--- config.mk ---
export PLATFORM = asap7
export DESIGN_NAME = qam_iq_interleaver
export DESIGN_NICKNAME = d
export VERILOG_FILES = /design/src/rtl/qam_pkg.sv /design/src/rtl/qam_pair_fifo.sv /design/src/rtl/qam_iq_interleaver.sv
export SDC_FILE = /design/constraint.sdc
export NUM_CORES = 1
export LEC_CHECK = 0
export BUFFER_PORTS_ARGS = -buffer_cell BUFx4_ASAP7_75t_R
export CAP_MARGIN = 15
export CORE_MARGIN = 1.5
export CORE_UTILIZATION = 35
export CORNER = BC
export DETAILED_ROUTE_END_ITERATION = 7
export HOLD_SLACK_MARGIN = 15.0
export PLACE_DENSITY = 0.55
export SLEW_MARGIN = 20
export SYNTH_ARGS = -nofsm -noshare
export SYNTH_HDL_FRONTEND = slang
export SYNTH_HIERARCHICAL = 1
export SYNTH_MINIMUM_KEEP_SIZE = 0
export SYNTH_SLANG_ARGS = --single-unit
export TNS_END_PERCENT = 100
--- constraint.sdc ---
# times in ps, capacitances in fF
create_clock -name clk -period 460 [get_ports clk]
set_clock_uncertainty 15 [all_clocks]
set_input_delay 46 -clock clk [delete_from_list [all_inputs] [get_ports clk]]
set_output_delay 46 -clock clk [all_outputs]
set_load 1 [all_outputs]
--- src/rtl/qam_pkg.sv ---
// -----------------------------------------------------------------------------
// qam_pkg
// Shared types and constants for the QAM-16 transmit output stage.
//   QAM_DATA_W : default I/Q sample width
//   iq_state_t : output sequencer states (IDLE, SEND_I, SEND_Q)
//   iq_pair_t  : one modulated {i, q} sample pair at the default width
// -----------------------------------------------------------------------------
package qam_pkg;

    localparam int QAM_DATA_W = 32;

    typedef enum logic [1:0] {
        IDLE   = 2'd0,
        SEND_I = 2'd1,
        SEND_Q = 2'd2
    } iq_state_t;

    typedef struct packed {
        logic signed [QAM_DATA_W-1:0] i;
        logic signed [QAM_DATA_W-1:0] q;
    } iq_pair_t;

endpackage

--- src/rtl/qam_pair_fifo.sv ---
// -----------------------------------------------------------------------------
// qam_pair_fifo
// Circular buffer of packed {I,Q} sample pairs. Push is ignored when full and
// pop is ignored when empty; the caller decides what a refused push means.
// Ports:
//   clk, reset        : rising-edge clock, synchronous active-high reset
//   push, push_data   : write one pair (WIDTH bits, {i, q})
//   pop, pop_data     : pop_data always shows the head; pop advances it
//   full, empty       : derived from the registered level
//   level             : number of stored pairs (0..DEPTH)
// -----------------------------------------------------------------------------
module qam_pair_fifo #(
    parameter int WIDTH = 64,
    parameter int DEPTH = 8
) (
    input  logic                         clk,
    input  logic                         reset,
    input  logic                         push,
    input  logic [WIDTH-1:0]             push_data,
    input  logic                         pop,
    output logic [WIDTH-1:0]             pop_data,
    output logic                         full,
    output logic                         empty,
    output logic [$clog2(DEPTH+1)-1:0]   level
);

    localparam int PTR_W = $clog2(DEPTH);
    localparam int LVL_W = $clog2(DEPTH+1);

    logic [WIDTH-1:0] mem [DEPTH];
    logic [PTR_W-1:0] wr_ptr;
    logic [PTR_W-1:0] rd_ptr;
    logic             do_push;
    logic             do_pop;

    assign full     = (level == LVL_W'(DEPTH));
    assign empty    = (level == '0);
    assign do_push  = push & ~full;
    assign do_pop   = pop & ~empty;
    assign pop_data = mem[rd_ptr];

    // Storage carries no reset; only pointers and level define validity.
    always_ff @(posedge clk) begin
        if (do_push) begin
            mem[wr_ptr] <= push_data;
        end
    end

    // Pointers wrap naturally because DEPTH is a power of two.
    always_ff @(posedge clk) begin
        if (reset) begin
            wr_ptr <= '0;
            rd_ptr <= '0;
            level  <= '0;
        end else begin
            if (do_push) begin
                wr_ptr <= wr_ptr + PTR_W'(1);
            end
            if (do_pop) begin
                rd_ptr <= rd_ptr + PTR_W'(1);
            end
            case ({do_push, do_pop})
                2'b10:   level <= level + LVL_W'(1);
                2'b01:   level <= level - LVL_W'(1);
                default: level <= level;
            endcase
        end
    end

endmodule

--- src/rtl/qam_iq_interleaver.sv ---
// -----------------------------------------------------------------------------
// qam_iq_interleaver
// Output stage of the QAM-16 transmit chain. Captures each modulated I/Q pair
// on in_valid into a small FIFO and replays the pairs as an I-then-Q word
// stream on a valid/ready interface. The modulator cannot be stalled, so a
// pair arriving while the FIFO is full is dropped and flagged.
// Ports:
//   clk, reset          : rising-edge clock, synchronous active-high reset
//   in_valid, in_i, in_q: modulator sample pair (no backpressure)
//   out_valid, out_ready: output handshake
//   out_data, out_is_q  : current word, 0 = I word, 1 = Q word
//   level               : pairs stored in the FIFO (excludes pair being sent)
//   overflow            : sticky drop flag, cleared only by reset
// Optional (macro QAM_IQ_INTERLEAVER_STATS_EN):
//   drop_count          : dropped pairs, saturating at 16'hFFFF
//   pair_count          : completed Q transfers, wrapping
// -----------------------------------------------------------------------------
module qam_iq_interleaver
    import qam_pkg::*;
#(
    parameter int DATA_W = QAM_DATA_W,
    parameter int DEPTH  = 8
) (
    input  logic                         clk,
    input  logic                         reset,
    input  logic                         in_valid,
    input  logic signed [DATA_W-1:0]     in_i,
    input  logic signed [DATA_W-1:0]     in_q,
    output logic                         out_valid,
    input  logic                         out_ready,
    output logic signed [DATA_W-1:0]     out_data,
    output logic                         out_is_q,
    output logic [$clog2(DEPTH+1)-1:0]   level,
    output logic                         overflow
`ifdef QAM_IQ_INTERLEAVER_STATS_EN
    ,
    output logic [15:0]                  drop_count,
    output logic [15:0]                  pair_count
`endif
);

    iq_state_t                state;
    logic                     push;
    logic                     drop;
    logic                     pop;
    logic                     full;
    logic                     empty;
    logic [2*DATA_W-1:0]      push_data;
    logic [2*DATA_W-1:0]      pop_data;
    logic signed [DATA_W-1:0] head_i;
    logic signed [DATA_W-1:0] head_q;
    logic signed [DATA_W-1:0] hold_q_p1;

    // Full is judged on the registered level, so a pop in the same cycle
    // never makes room for this cycle's push.
    assign push      = in_valid & ~full;
    assign drop      = in_valid & full;
    assign push_data = {in_i, in_q};
    assign head_i    = pop_data[2*DATA_W-1:DATA_W];
    assign head_q    = pop_data[DATA_W-1:0];

    // Pop from IDLE, or back-to-back after the Q word is accepted.
    assign pop = ~empty & ((state == IDLE) | ((state == SEND_Q) & out_ready));

    qam_pair_fifo #(
        .WIDTH (2*DATA_W),
        .DEPTH (DEPTH)
    ) u_fifo (
        .clk       (clk),
        .reset     (reset),
        .push      (push),
        .push_data (push_data),
        .pop       (pop),
        .pop_data  (pop_data),
        .full      (full),
        .empty     (empty),
        .level     (level)
    );

    // ---- Output stage: hold registers and I/Q sequencer ----
    always_ff @(posedge clk) begin
        if (reset) begin
            state     <= IDLE;
            out_valid <= 1'b0;
            out_data  <= '0;
            out_is_q  <= 1'b0;
        end else begin
            case (state)
                IDLE: begin
                    if (!empty) begin
                        out_data  <= head_i;
                        hold_q_p1 <= head_q;
                        out_is_q  <= 1'b0;
                        out_valid <= 1'b1;
                        state     <= SEND_I;
                    end else begin
                        out_valid <= 1'b0;
                    end
                end
                SEND_I: begin
                    if (out_ready) begin
                        out_data <= hold_q_p1;
                        out_is_q <= 1'b1;
                        state    <= SEND_Q;
                    end
                end
                SEND_Q: begin
                    if (out_ready) begin
                        if (!empty) begin
                            out_data  <= head_i;
                            hold_q_p1 <= head_q;
                            out_is_q  <= 1'b0;
                            state     <= SEND_I;
                        end else begin
                            out_valid <= 1'b0;
                            state     <= IDLE;
                        end
                    end
                end
                default: begin
                    out_valid <= 1'b0;
                    state     <= IDLE;
                end
            endcase
        end
    end

    always_ff @(posedge clk) begin
        if (reset) begin
            overflow <= 1'b0;
        end else if (drop) begin
            overflow <= 1'b1;
        end
    end

`ifdef QAM_IQ_INTERLEAVER_STATS_EN
    function automatic logic [15:0] sat_inc16(input logic [15:0] v);
        return (v == 16'hFFFF) ? v : v + 16'd1;
    endfunction

    always_ff @(posedge clk) begin
        if (reset) begin
            drop_count <= '0;
            pair_count <= '0;
        end else begin
            if (drop) begin
                drop_count <= sat_inc16(drop_count);
            end
            if ((state == SEND_Q) && out_ready) begin
                pair_count <= pair_count + 16'd1;
            end
        end
    end
`endif

endmodule

**Word level (Yosys, flattened, before mapping)**

Memory sizes are Yosys's and may differ from the RTL's. A register that Yosys moved wholly into a read port is not among the register bits.
Index checks and enable logic that the tools add are counted.

- Register bits: 79
- RAM bits: 512
- Input bits: 68
- Output and inout port bits: 39
- Logic and storage cells: 68
- Memories: 1

Memories:

| memory | depth | width | rd ports | clocked after Yosys merged registers in | write ports | RTL line | RTL |
|---|---|---|---|---|---|---|---|
| u_fifo.mem | 8 | 64 | 1 | 1 | 1 | qam_pair_fifo.sv:30 | `logic [WIDTH-1:0] mem [DEPTH];` |

- Add/sub/neg operators: 4
- Equal/unequal tests: 9
- Multiplexer cells: 25
- Bitwise gates (word level): 11
- Reductions and logical operators: 9

Operator list:

| cell | count |
|---|---|
| $mux W32 | 5 |
| $pmux W32 S3 | 1 |
| $pmux W32 S2 | 1 |
| $reduce_and A3 Y1 | 4 |
| $mux W1 | 9 |
| $ne A2 B2 Y1 const B | 4 |
| $pmux W4 S2 | 1 |
| $add A3 B1 Y3 const B | 2 |
| $and A1 B1 Y1 | 6 |
| $mux W2 | 3 |
| $mux W3 | 2 |
| $pmux W1 S3 | 2 |
| $pmux W2 S3 | 1 |
| $add A4 B1 Y4 const B | 1 |
| $eq A2 B1 Y1 const B | 2 |
| $eq A2 B2 Y1 const B | 2 |
| $eq A4 B4 Y1 const B | 1 |
| $logic_not A4 Y1 | 1 |
| $not A1 Y1 | 4 |
| $reduce_bool A2 Y1 | 2 |
| $sub A4 B1 Y4 const B | 1 |
| $reduce_bool A3 Y1 | 1 |
| $logic_not A2 Y1 | 1 |
| $or A1 B1 Y1 | 1 |

**Depth between registers and ports, before layout**

Gate-level depths: netlist of run 1.

- Depth after elaboration: 7
- Gate-level depth with buffers: 13
- Gate-level depth less buffers: 11

**Modules after synthesis**

The synthesis of run 1 kept the hierarchy.

By module, submodules not included:

| module | instances | cells each | area an instance (sq um) | seq. area each (sq um) |
|---|---|---|---|---|
| qam_pair_fifo | 1 | 2784 | 375.741 | 153.090 |
| qam_iq_interleaver | 1 | 352 | 45.096 | 20.120 |

**Worst setup path after synthesis of run 1**

Ideal clock, no wire load.

- Kind: flip-flop to flip-flop
- Start point: register u_fifo.level[3]
- End point: register u_fifo.level[2]
- Setup time: 7.8 ps
- Data arrival time: 266.0 ps
- Required time: 437.2 ps
- Setup slack: 171.2 ps
- Cell stages (with the launch flop): 12
- Path buffers: 2
- Clock period less this slack: 288.8 ps
- Cells stage by stage: DFFHQNx1 BUFx2 AND4x1 OR3x2 BUFx6f INVx1 OA211x2 FAx1 INVx1 OA211x2 AO22x1 AO21x1

- Cells in the longest elaborated chain, start to end: 6

RTL lines:

| element | RTL line | RTL |
|---|---|---|
| start, declared | qam_pair_fifo.sv:24 | `output logic [$clog2(DEPTH+1)-1:0] level` |
| start signal, assigned | qam_pair_fifo.sv:63 | `2'b10: level <= level + LVL_W'(1);` |
| start signal, assigned | qam_pair_fifo.sv:64 | `2'b01: level <= level - LVL_W'(1);` |
| start signal, assigned | qam_pair_fifo.sv:65 | `default: level <= level;` |
| $logic_not A4 Y1 * | qam_pair_fifo.sv:37 | `assign empty = (level == '0);` |
| net empty | qam_iq_interleaver.sv:47 | `logic empty;` |
| $not A1 Y1 * | qam_iq_interleaver.sv:63 | `assign pop = ~empty & ((state == IDLE) \| ((state == SEND_Q) & out_ready));` |
| $and A1 B1 Y1 * | qam_iq_interleaver.sv:63 |  |
| net pop | qam_iq_interleaver.sv:45 | `logic pop;` |
| $and A1 B1 Y1 * | qam_pair_fifo.sv:39 | `assign do_pop = pop & ~empty;` |
| $eq A2 B1 Y1 / $eq A2 B2 Y1 (equally long branches) | qam_pair_fifo.sv:62 | `case ({do_push, do_pop})` |
| $pmux W4 S2 / $reduce_bool A2 Y1 (equally long branches) | - |  |

The timed path passes the listed nets; every way through them passes the cells marked *.
A chain may end at the register's enable or synchronous reset.

**Final worst setup path of run 1**

- Start point: register u_fifo.level[0]
- End point: memory u_fifo.mem[0][6]

- Cells in the longest elaborated chain, start to end: 6

RTL lines:

| element | RTL line | RTL |
|---|---|---|
| $eq A4 B4 Y1 | qam_pair_fifo.sv:36 | `assign full = (level == LVL_W'(DEPTH));` |
| net full | qam_iq_interleaver.sv:46 | `logic full;` |
| $not A1 Y1 | qam_iq_interleaver.sv:56 | `assign push = in_valid & ~full;` |
| $and A1 B1 Y1 | qam_iq_interleaver.sv:56 |  |
| net push | qam_iq_interleaver.sv:43 | `logic push;` |
| $and A1 B1 Y1 | qam_pair_fifo.sv:38 | `assign do_push = push & ~full;` |
| $mux W1 | qam_pair_fifo.sv:44 | `if (do_push) begin` |
| $mux W1 (not written as such) | qam_pair_fifo.sv:45 | `mem[wr_ptr] <= push_data;` |
| end, declared | qam_pair_fifo.sv:30 |  |

The timed path passes the listed nets, and every way through them passes these cells.

==> key figures, run 1 <==
Synthesis
  – Share of the synthesized area in the top cell type: roughly 40%
  – Syn Inst Count: between 3000 and 4000
  – Sequential share of the synthesized area: approximately 41%
  – Ys flop type: DFFHQNx1
  – Mapped Area: between 400 and 500 µm²
  – Yosys warning count: 33
  – Synth area leader: DFFHQNx1
  – #FFs+latches synth: ~590
  – Top cells by area, synth: DFFHQNx1 41%, AOI21x1 12%, AO21x2 8.1%, OA211x2 6.4%, AO21x1 5.8%
  – Synth Net Count: 3205
  – Syn avg cell area: 0.1342 µm²
  – Async set-reset flop share out of synthesis: 0%
  – Distinct cell type count after synthesis: 35

Drt
  – M3 routed WL: ~5200 µm
  – DRT M2 WL: about 4700 µm
  – DR vias: about 30000
  – DRC Markers: 0
  – M4 Wirelength: ~660 µm
  – Final WL: around 11000 µm
  – Antenna Violating Nets Remaining: 0
  – DR WL/cell: roughly 2.9 µm
  – TritonRoute pass-1 iters: 4
  – Iter 0 DRT Violations: around 560
  – Via density per instance: 8.020

GRT
  – First-pass GRT wire length: ~16000 µm
  – GRT Util Overall: approximately 8.7%
  – Vias in the first global route: 25550
  – Largest net degree at the start of global routing: 108
  – Remaining global-route overflow: 0

Final layout
  – Cell Count, Final, Fillers Out: roughly 3700
  – Fin nets: between 3000 and 4000
  – Commonest non-fill, non-tap cell in the layout: DFFHQNx1
  – Fin area: about 450 µm²
  – Ant. Diodes: 0
  – Share of cells above drive strength 1: 38.05%
  – Commonest non-fill, non-tap cells in the layout: 591 x DFFHQNx1, 448 x AOI21x1, 336 x AO21x2
  – Area Growth Syn to Fin: 7.130%
  – Post-Route Utilization: between 30% and 40%

Die
  – # IOs: 107
  – Core outline area: ~0.0012 mm²
  – Die width: roughly 38 µm
  – Initial Utilization: between 30% and 40%
  – Cell Rows: 127
  – Die height: between 30 and 40 µm
  – Die ar.: 0.001419 mm²

Power and ir drop
  – Worst vdd ir: around 0.0056 V
  – LEAKAGE: between 200 and 300 nW
  – Total power: approximately 8.2 mW
  – Power Dens Cells: about 18000 mW/mm²

Setup path
  – CP top delay family: compound AO/OA/AOI/OAI gates
  – CP endpoint kind: register
  – Cell repeated most along the worst path: AND2x2
  – CP max stage delay: approximately 60 ps
  – Worst endpoint data arrival time: roughly 440 ps
  – Crit path max fanout: 78
  – CP max stage cell: DFFHQNx1
  – Startpoint types: register
  – Critical path, cell by cell: AND3x1 -> AND2x2 -> INVx1 -> AND2x2 -> OA211x2 -> BUFx6f -> AOI21x1 -> AO21x1 -> BUFx2
  – CP Buf/Inv Count: 3
  – CP Data Required Time: approximately 510 ps
  – Setup CP Type: register to register

Timing
  – Pins Over Slew Limit: 0
  – Tcrit/Tclk final: between 80% and 90%
  – Worst setup margin: around 64 ps
  – Hold Fails Final Rpt: 0
  – Post-route minimum period: between 300 and 400 ps
  – Fmax: between 2 and 3 GHz
  – Slew headroom: between 10% and 20%
  – Setup tns final: 0 ps
  – Hold Slack: about 22 ps
  – RSZ-0062 raised after global routing: false
  – Final setup violation count: 0
  – Worst-margin pin slew: 259.9 ps

Clock tree
  – Post-cts sizing count: 0
  – CTS tree: built
  – CTS Sinks: 594
  – CTS Root Buffer Type: BUFx8
  – Max Root-Sink Buffers: 3
  – H-Tree Depth: 2
  – Clock Latency Late Sink: between 70 and 80 ps
  – CTS Buf Count: 34
  – Clock slew at reported path FFs: approximately 17 ps

Placed design
  – Placed inst area: around 420 µm²
  – IO Port Bufs: 106
  – Final GP Congestion: approximately 0.55
  – Post-DP HPWL: 6215 µm
  – Placed Instances: about 3300
  – Setup WS pre-CTS: roughly 110 ps

Hold path
  – Worst hold path type: input pin to register

Flow run
  – MaxCap Viol Count: 0

Outcome
  – Status: completed
==> final timing paths <==
check                                                  start                           to  slack, ps  cells past startpoint
worst max-delay path            u_fifo/level[0]$_SDFFE_PP0P_   u_fifo/mem[0][6]$_DFFE_PP_         64                      9
worst min-delay path                                in_q[27]  u_fifo/mem[1][27]$_DFFE_PP_         22                      5
worst max register to register  u_fifo/level[0]$_SDFFE_PP0P_   u_fifo/mem[0][6]$_DFFE_PP_         64                      9
worst min register to register    u_fifo/mem[7][4]$_DFFE_PP_   u_fifo/mem[7][4]$_DFFE_PP_         30                      2
==> per-layer routing <==
metal	vias to the layer above	share of wire, %	track usage [%]
M1	11150	-	-
M6	0	0	0
M2	16830	44	21.72
M3	1205	49	17.85
M7	-	0	0
M4	136	6.2	1.572
M5	0	1.4	1.069
==> cells in the mapped netlist (all sizes together), types with 23 or more instances <==
cell and n:
AND2 23, AND3 69, AO21 615, AO221 32
AOI21 448, BUF 294, DFFHQN 594, INV 281
NAND2 197, NOR2 39, OA21 99, OA211 232
OAI21 67, OR2 66, OR3 67
==> cells by family (layout without fill, tap and decap cells) <==
logic type               count (synthesis)  count (layout)  synth area share, %
buffers and inverters                  575             777                10.48
AND/OR/NAND/NOR                        465             465                9.843
adder cells (fa/ha/maj)                  1               1              0.04850
XOR/XNOR                                 4               4               0.1524
flip-flops                             594             594                41.16
AO/OA/AOI/OAI                         1497            1497                38.32
==> registers in the layout, summed over array words and instances (netlist names), named ones only <==
| register | count |
|---|---|
| state | 2 |
| out_valid | 1 |
| out_is_q | 1 |
| u_fifo/wr_ptr | 3 |
| u_fifo/level | 4 |
| u_fifo/mem | 512 |
| out_data | 32 |
| hold_q_p1 | 32 |
| u_fifo/rd_ptr | 3 |
| overflow | 1 |
==> timing repair <==
action,CTS,global route
setup buffers,0,0
hold buffers,271,0
endpoints found under the hold margin,528,0
==> power by group <==
| group | internal, mW | switching, mW |
|---|---|---|
| logic | 1.78 | 1.46 |
| registers | 2.88 | 0.424 |
| clock network | 0.875 | 0.730 |
| total | 5.53 | 2.62 |
==> final cells by class <==
cell class,instances,area (µm²)
fill,5829,736.1
multi-input combinational,1967,203.8
sequential,594,173.3
timing repair buffer,436,37.31
clock buffer,54,14.29
inverter,281,12.36
tap,318,9.273
clock inverter,6,0.5540
==> worst register-to-register path: cells and delay by family, from the launching register on <==
| kind | cells | stage delay (ps) |
|---|---|---|
| compound gates | 3 | 176 |
| simple gates | 3 | 70 |
| buf+inv | 3 | 64 |
| flops | 1 | 62 |
No activity file was read; power rests on OpenSTA's default activity.
==> run 2: changes to the inputs <==
--- a/config.mk
+++ b/config.mk
@@ -8,11 +8,11 @@
 export BUFFER_PORTS_ARGS = -buffer_cell BUFx4_ASAP7_75t_R
 export CAP_MARGIN = 15
 export CORE_MARGIN = 1.5
-export CORE_UTILIZATION = 35
+export CORE_UTILIZATION = 25
 export CORNER = BC
 export DETAILED_ROUTE_END_ITERATION = 7
 export HOLD_SLACK_MARGIN = 15.0
-export PLACE_DENSITY = 0.55
+export PLACE_DENSITY = 0.44
 export SLEW_MARGIN = 20
 export SYNTH_ARGS = -nofsm -noshare
 export SYNTH_HDL_FRONTEND = slang
==> key figures, run 2 (same netlist as run 1, synthesis figures left out) <==
Final layout
  – Post-Route Utilization: 27.22% (-11 points)
  – Multi-input gate area: 203.8 µm² (unchanged)
  – Biggest register: u_fifo/mem
  – Commonest non-fill, non-tap cells in the layout: 591 x DFFHQNx1, 448 x AOI21x1, 336 x AO21x2
  – Fin nets: 3431 (+1.4%)
  – Fill cells: 7553 (+30%)
  – Share of cells above drive strength 1: 38.91% (+0.86 points)
  – FF+latch area: 173.3 µm² (unchanged)
  – Largest regs: u_fifo/mem (512), hold_q_p1 (32), out_data (32)
  – Commonest non-fill, non-tap cell in the layout: DFFHQNx1
  – Cell Count, Final, Fillers Out: 3763 (+2.9%)
  – Max FFs per register: 512 (unchanged)
  – Area Growth Syn to Fin: 8.062%
  – Ant. Diodes: 0 (unchanged)

Placed design
  – IO Port Bufs: 106 (unchanged)
  – Placed Instances: 3380 (+1.7%)
  – Post-DP HPWL: 6634 µm (+6.7%)
  – Final GP Congestion: 0.5335 (-2.2%)
  – Setup WS pre-CTS: 100.3 ps (-6.604 ps)

Drt
  – Antenna Violating Nets Remaining: 0 (unchanged)
  – Via density per instance: 7.845 (-2.2%)
  – TritonRoute pass-1 iters: 4 (unchanged)
  – Final WL: 11910 µm (+11%)
  – Iter 0 DRT Violations: 563 (unchanged)
  – DR WL/cell: 3.165 µm (+8.1%)
  – DRC Markers: 0 (unchanged)
  – DR vias: 29520 (+0.68%)

Timing
  – Slew headroom: 21.28% (+2.5 points)
  – Worst-margin pin slew: 251.9 ps (-8.001 ps)
  – Post-route minimum period: 378.8 ps (-17.49 ps)
  – Hold Slack: 21.26 ps (-0.3055 ps)
  – Worst setup margin: 81.18 ps (+17.49 ps)
  – Fmax: 2.640 GHz (+4.6%)
  – Tcrit/Tclk final: 82.35% (-3.8 points)
  – RSZ-0062 raised after global routing: false
  – Pins Over Slew Limit: 0 (unchanged)
  – Hold Fails Final Rpt: 0 (unchanged)
  – Final setup violation count: 0 (unchanged)
  – Setup tns final: 0 ps (unchanged)

Clock tree
  – CTS Root Buffer Type: BUFx8
  – Clock slew at reported path FFs: 18 ps (about the same)
  – Clock Latency Late Sink: 78 ps (+4 ps)
  – H-Tree Depth: 2 (unchanged)
  – Post-cts sizing count: 0 (unchanged)
  – CTS Buf Count: 35 (+2.9%)
  – Max Root-Sink Buffers: 3 (unchanged)
  – CTS Sinks: 594 (unchanged)
  – CTS tree: built

Die
  – Cell Rows: 151 (+19%)
  – Core outline area: 0.001671 mm² (+41%)
  – Die ar.: 0.001938 mm² (+37%)
  – Die height: 44.03 µm (+17%)
  – # IOs: 107 (unchanged)
  – Initial Utilization: 25.18% (-10 points)
  – Die width: 44.03 µm (+17%)

Setup path
  – Startpoint types: register
  – Crit path max fanout: 79 (+1.3%)
  – Worst endpoint data arrival time: 427 ps (-17 ps)
  – Cell repeated most along the worst path: AND2x2
  – CP max stage delay: 61 ps (about the same)
  – Setup CP Type: register to register
  – CP max stage cell: DFFHQNx1
  – CP endpoint kind: register
  – Critical path, cell by cell: AND3x1 -> AND2x2 -> INVx1 -> AND2x2 -> OA211x2 -> BUFx6f -> BUFx3 -> AOI21x1 -> AO21x1 -> BUFx2
  – CP top delay family: buffers and inverters
  – CP Data Required Time: 508 ps (about the same)
  – CP Buf/Inv Count: 4 (+1)

GRT
  – Remaining global-route overflow: 0 (unchanged)
  – First-pass GRT wire length: 17070 µm (+9.1%)
  – Largest net degree at the start of global routing: 84 (-22%)
  – Vias in the first global route: 26670 (+4.4%)
  – GRT Util Overall: 7.151% (-1.6 points)

Hold path
  – Worst hold path type: input pin to register

Power and ir drop
  – LEAKAGE: 286.6 nW (+0.18%)
  – Worst vdd ir: 0.004338 V (-23%)
  – Power Dens Cells: 17890 mW/mm² (-1.0%)

Flow run
  – MaxCap Viol Count: 0 (unchanged)

Outcome
  – Status: completed
run 2: changes by cell type in the layout (fill, tap and decap cells not counted):
| cell | before | now |
|---|---|---|
| BUFx2 | 275 | 331 |
| BUFx6f | 21 | 24 |
| BUFx4f | 5 | 6 |
| BUFx3 | 37 | 30 |
| BUFx12 | 6 | 4 |
| INVx3 | 4 | 3 |
| BUFx24 | 3 | 0 |
run 2: area by class of cell:
cell class	instances	area share [%]
timing repair buffer	483	8.903
clock buffer	55	2.937
sequential	594	38.10
tap	378	2.424
clock inverter	5	0.1058
multi-input combinational	1967	44.81
inverter	281	2.719
run 2: what timing repair did:
item / CTS / global route
setup buffers: 0 / 0
hold endpoints to repair: 533 / 0
hold buffers: 323 / 0
run 2: worst paths after layout:
kind,from,end,slack [ps],depth (start not counted)
hold reg to reg,u_fifo/mem[7][21]$_DFFE_PP_,u_fifo/mem[7][21]$_DFFE_PP_,30,2
setup / recovery,u_fifo/level[0]$_SDFFE_PP0P_,u_fifo/mem[1][29]$_DFFE_PP_,81,10
setup reg to reg,u_fifo/level[0]$_SDFFE_PP0P_,u_fifo/mem[1][29]$_DFFE_PP_,81,10
hold / removal,in_q[24],u_fifo/mem[1][24]$_DFFE_PP_,21,5
run 2: layer usage:
metal	GRT usage (%)	routed length, µm	up-vias
M1	-	-	11250
M2	17.42	5256	17200
M3	14.85	5880	954
M4	1.210	568	123
M5	1.066	205	0
M6	0	0	0
M7	0	0	-
run 2: tightest hold or removal path: stages:
cell	delay [ps]
BUFx2	11
BUFx2	13
BUFx4	17
BUFx2	19
AO21x1	18
run 2: report_power, final:
part / internal (mW) / switching (mW)
sequential: 2.88 / 0.426
combinational: 1.79 / 1.50
clock: 0.803 / 0.739
total: 5.47 / 2.67
run 2: per-stage QoR:
stage | instance area [µm²] | power [mW]
final | 454.8 | 8.137
after global routing | 454.8 | 8.413
after CTS | 454.8 | 8.178
after detailed placement | 417.4 | 6.555
after global placement | 417.4 | 6.550
after floorplan | 420.8 | 6.131
==> run 3: changes to the inputs <==
--- a/config.mk
+++ b/config.mk
@@ -12,7 +12,7 @@
 export CORNER = BC
 export DETAILED_ROUTE_END_ITERATION = 7
 export HOLD_SLACK_MARGIN = 15.0
-export PLACE_DENSITY = 0.44
+export PLACE_DENSITY = 0.46
 export SLEW_MARGIN = 20
 export SYNTH_ARGS = -nofsm -noshare
 export SYNTH_HDL_FRONTEND = slang
==> constraint.sdc (replaced) <==
# times in ps, capacitances in fF
create_clock -name clk -period 330 [get_ports clk]
set_clock_uncertainty 15 [all_clocks]
set_input_delay 33 -clock clk [delete_from_list [all_inputs] [get_ports clk]]
set_output_delay 33 -clock clk [all_outputs]
set_load 1 [all_outputs]
==> key figures, run 3 (same netlist as run 1, synthesis figures left out) <==
Final layout
  – Max FFs per register: 512 (unchanged)
  – Share of cells above drive strength 1: 40.71% (+1.8 points)
  – Fill cells: 7645 (+1.2%)
  – Commonest non-fill, non-tap cell in the layout: DFFHQNx1
  – Fin nets: 3532 (+2.9%)
  – Cell Count, Final, Fillers Out: 3866 (+2.7%)
  – Commonest non-fill, non-tap cells in the layout: 591 x DFFHQNx1, 448 x AOI21x1, 382 x BUFx2
  – Ant. Diodes: 0 (unchanged)
  – Biggest register: u_fifo/mem
  – Area Growth Syn to Fin: 10.63%
  – Largest regs: u_fifo/mem (512), hold_q_p1 (32), out_data (32)

GRT
  – GRT Util Overall: 7.078% (-0.073 points)
  – First-pass GRT wire length: 17100 µm (+0.17%)
  – Remaining global-route overflow: 0 (unchanged)
  – Vias in the first global route: 27020 (+1.3%)
  – Largest net degree at the start of global routing: 75 (-11%)

Timing
  – Final setup violation count: 0 (unchanged)
  – Hold Fails Final Rpt: 0 (unchanged)
  – Setup tns final: 0 ps (unchanged)
  – Worst-margin pin slew: 245.0 ps (-6.890 ps)
  – Slew headroom: 23.44% (+2.2 points)
  – Hold Slack: 22.75 ps (+1.495 ps)
  – Post-route minimum period: 315.5 ps (-63.32 ps)
  – Fmax: 3.170 GHz (+20%)
  – RSZ-0062 raised after global routing: false
  – Tcrit/Tclk final: 95.61% (+13 points)
  – Worst setup margin: 14.50 ps (-66.68 ps)
  – Pins Over Slew Limit: 0 (unchanged)

Clock tree
  – Max Root-Sink Buffers: 3 (unchanged)
  – Clock Latency Late Sink: 74 ps (-3 ps)
  – CTS Sinks: 594 (unchanged)
  – CTS Root Buffer Type: BUFx8
  – CTS Buf Count: 35 (unchanged)
  – CTS tree: built
  – H-Tree Depth: 2 (unchanged)
  – Clock slew at reported path FFs: 16 ps (-2 ps)

Power and ir drop
  – LEAKAGE: 297.7 nW (+3.9%)
  – Worst vdd ir: 0.005929 V (+37%)
  – Total power: 11.48 mW (+41%)
  – Power Dens Cells: 24650 mW/mm² (+38%)

Drt
  – DR vias: 30230 (+2.4%)
  – DR WL/cell: 3.055 µm (-3.5%)
  – Iter 0 DRT Violations: 652 (+16%)
  – Antenna Violating Nets Remaining: 0 (unchanged)
  – TritonRoute pass-1 iters: 4 (unchanged)
  – Final WL: 11810 µm (-0.84%)
  – DRC Markers: 0 (unchanged)
  – Via density per instance: 7.820 (-0.32%)

Hold path
  – Hold Crit Depth: 6 (+1)
  – Worst hold path type: input pin to register
  – Worst Hold Endpoint: u_fifo/mem[2][3]$_DFFE_PP_
  – HP Start: in_q[3]

Setup path
  – Crit path max fanout: 34 (-57%)
  – Worst r2r path cells: 9 (-1)
  – CP Data Required Time: 382 ps (-126 ps)
  – FF-to-FF Start: u_fifo/level[0]$_SDFFE_PP0P_
  – R2R Path End: u_fifo/mem[2][57]$_DFFE_PP_
  – FF-to-FF setup slack: 14 ps (-67 ps)
  – Setup CP Type: register to register
  – CP endpoint kind: register
  – Startpoint types: register
  – Worst endpoint data arrival time: 367 ps (-59 ps)

Die
  – Die width: 44.03 µm (unchanged)
  – Initial Utilization: 25.18% (unchanged)
  – Core outline area: 0.001671 mm² (unchanged)
  – # IOs: 107 (unchanged)
  – Die ar.: 0.001938 mm² (unchanged)
  – Cell Rows: 151 (unchanged)
  – Die height: 44.03 µm (unchanged)

Placed design
  – IO Port Bufs: 106 (unchanged)
  – Final GP Congestion: 0.5421 (+1.6%)
  – Post-DP HPWL: 7146 µm (+7.7%)
  – Setup WS pre-CTS: 36.71 ps (-63.61 ps)
  – Placed Instances: 3425 (+1.3%)

Flow run
  – MaxCap Viol Count: 0 (unchanged)

Outcome
  – Status: completed
## run 3: cell types whose count changed in the layout (fill, tap and decap cells not counted), sizes merged
cell  delta
INV      +3
BUF    +100
## run 3: worst max-delay path by stage
| stage | start | to | slack [ps] | cells after the start |
|---|---|---|---|---|
| 6_report | u_fifo/level[0]$_SDFFE_PP0P_ | u_fifo/mem[2][57]$_DFFE_PP_ | 14 | 9 |
| 5_1_grt | u_fifo/level[0]$_SDFFE_PP0P_ | u_fifo/mem[2][57]$_DFFE_PP_ | 4 | 9 |
| 4_1_cts | u_fifo/level[0]$_SDFFE_PP0P_ | u_fifo/mem[1][7]$_DFFE_PP_ | 24 | 10 |
| 3_5_place_dp | register | out_data[5]$_SDFFE_PP0P_ | 37 | 7 |
| 3_3_place_gp | u_fifo/level[0]$_SDFFE_PP0P_ | u_fifo/mem[2][53]$_DFFE_PP_ | 31 | 8 |
| 2_1_floorplan | u_fifo/level[3]$_SDFFE_PP0P_ | u_fifo/level[2]$_SDFFE_PP0P_ | 41 | 11 |
## run 3: layout make-up
cell class	instances	area [µm²]	share of cell area (%)
multi-input combinational	1967	203.8	43.78
sequential	594	173.3	37.22
timing repair buffer	584	50.10	10.76
clock buffer	54	14.29	3.069
inverter	281	12.36	2.656
tap	378	11.02	2.368
clock inverter	8	0.6998	0.1503
## run 3: what timing repair did
item | CTS | global route
hold endpoints to repair | 536 | 0
resized for setup | 0 | 1
hold buffers | 378 | 0
setup endpoints to repair | 0 | 2
setup buffers | 0 | 1
## run 3: metal layers
layer,share of wire [%],wire (µm),vias up,track usage [%]
M7,0,0,-,0
M6,0,0,0,0
M5,1.7,206,0,0.9591
M4,4.6,542,136,0.8997
M3,48,5680,1027,14.30
M2,46,5380,17620,18.08
M1,-,-,11450,-
## run 3: through the flow
stage | util [%] | cell area, µm²
final | 27.86 | 465.6
after CTS | 27.85 | 465.4
after detailed placement | 25.31 | 422.9
after global routing | 27.86 | 465.6
after global placement | 25.31 | 422.9
after floorplan | - | 420.8
## run 3: power by group
group          internal [mW]  switching, mW  total, mW
Combinational           2.51           2.12       4.63
Sequential              4.02          0.566       4.58
Clock                   1.22           1.04       2.27
## run 3: worst max-delay path, stage by stage, from the launching register on
cell	delay [ps]
DFFHQNx1	40
AND3x1	24
AND2x2	18
INVx1	6
AND2x2	21
OA211x2	46
AND2x6	40
BUFx6f	32
AO21x2	19
BUFx2	13
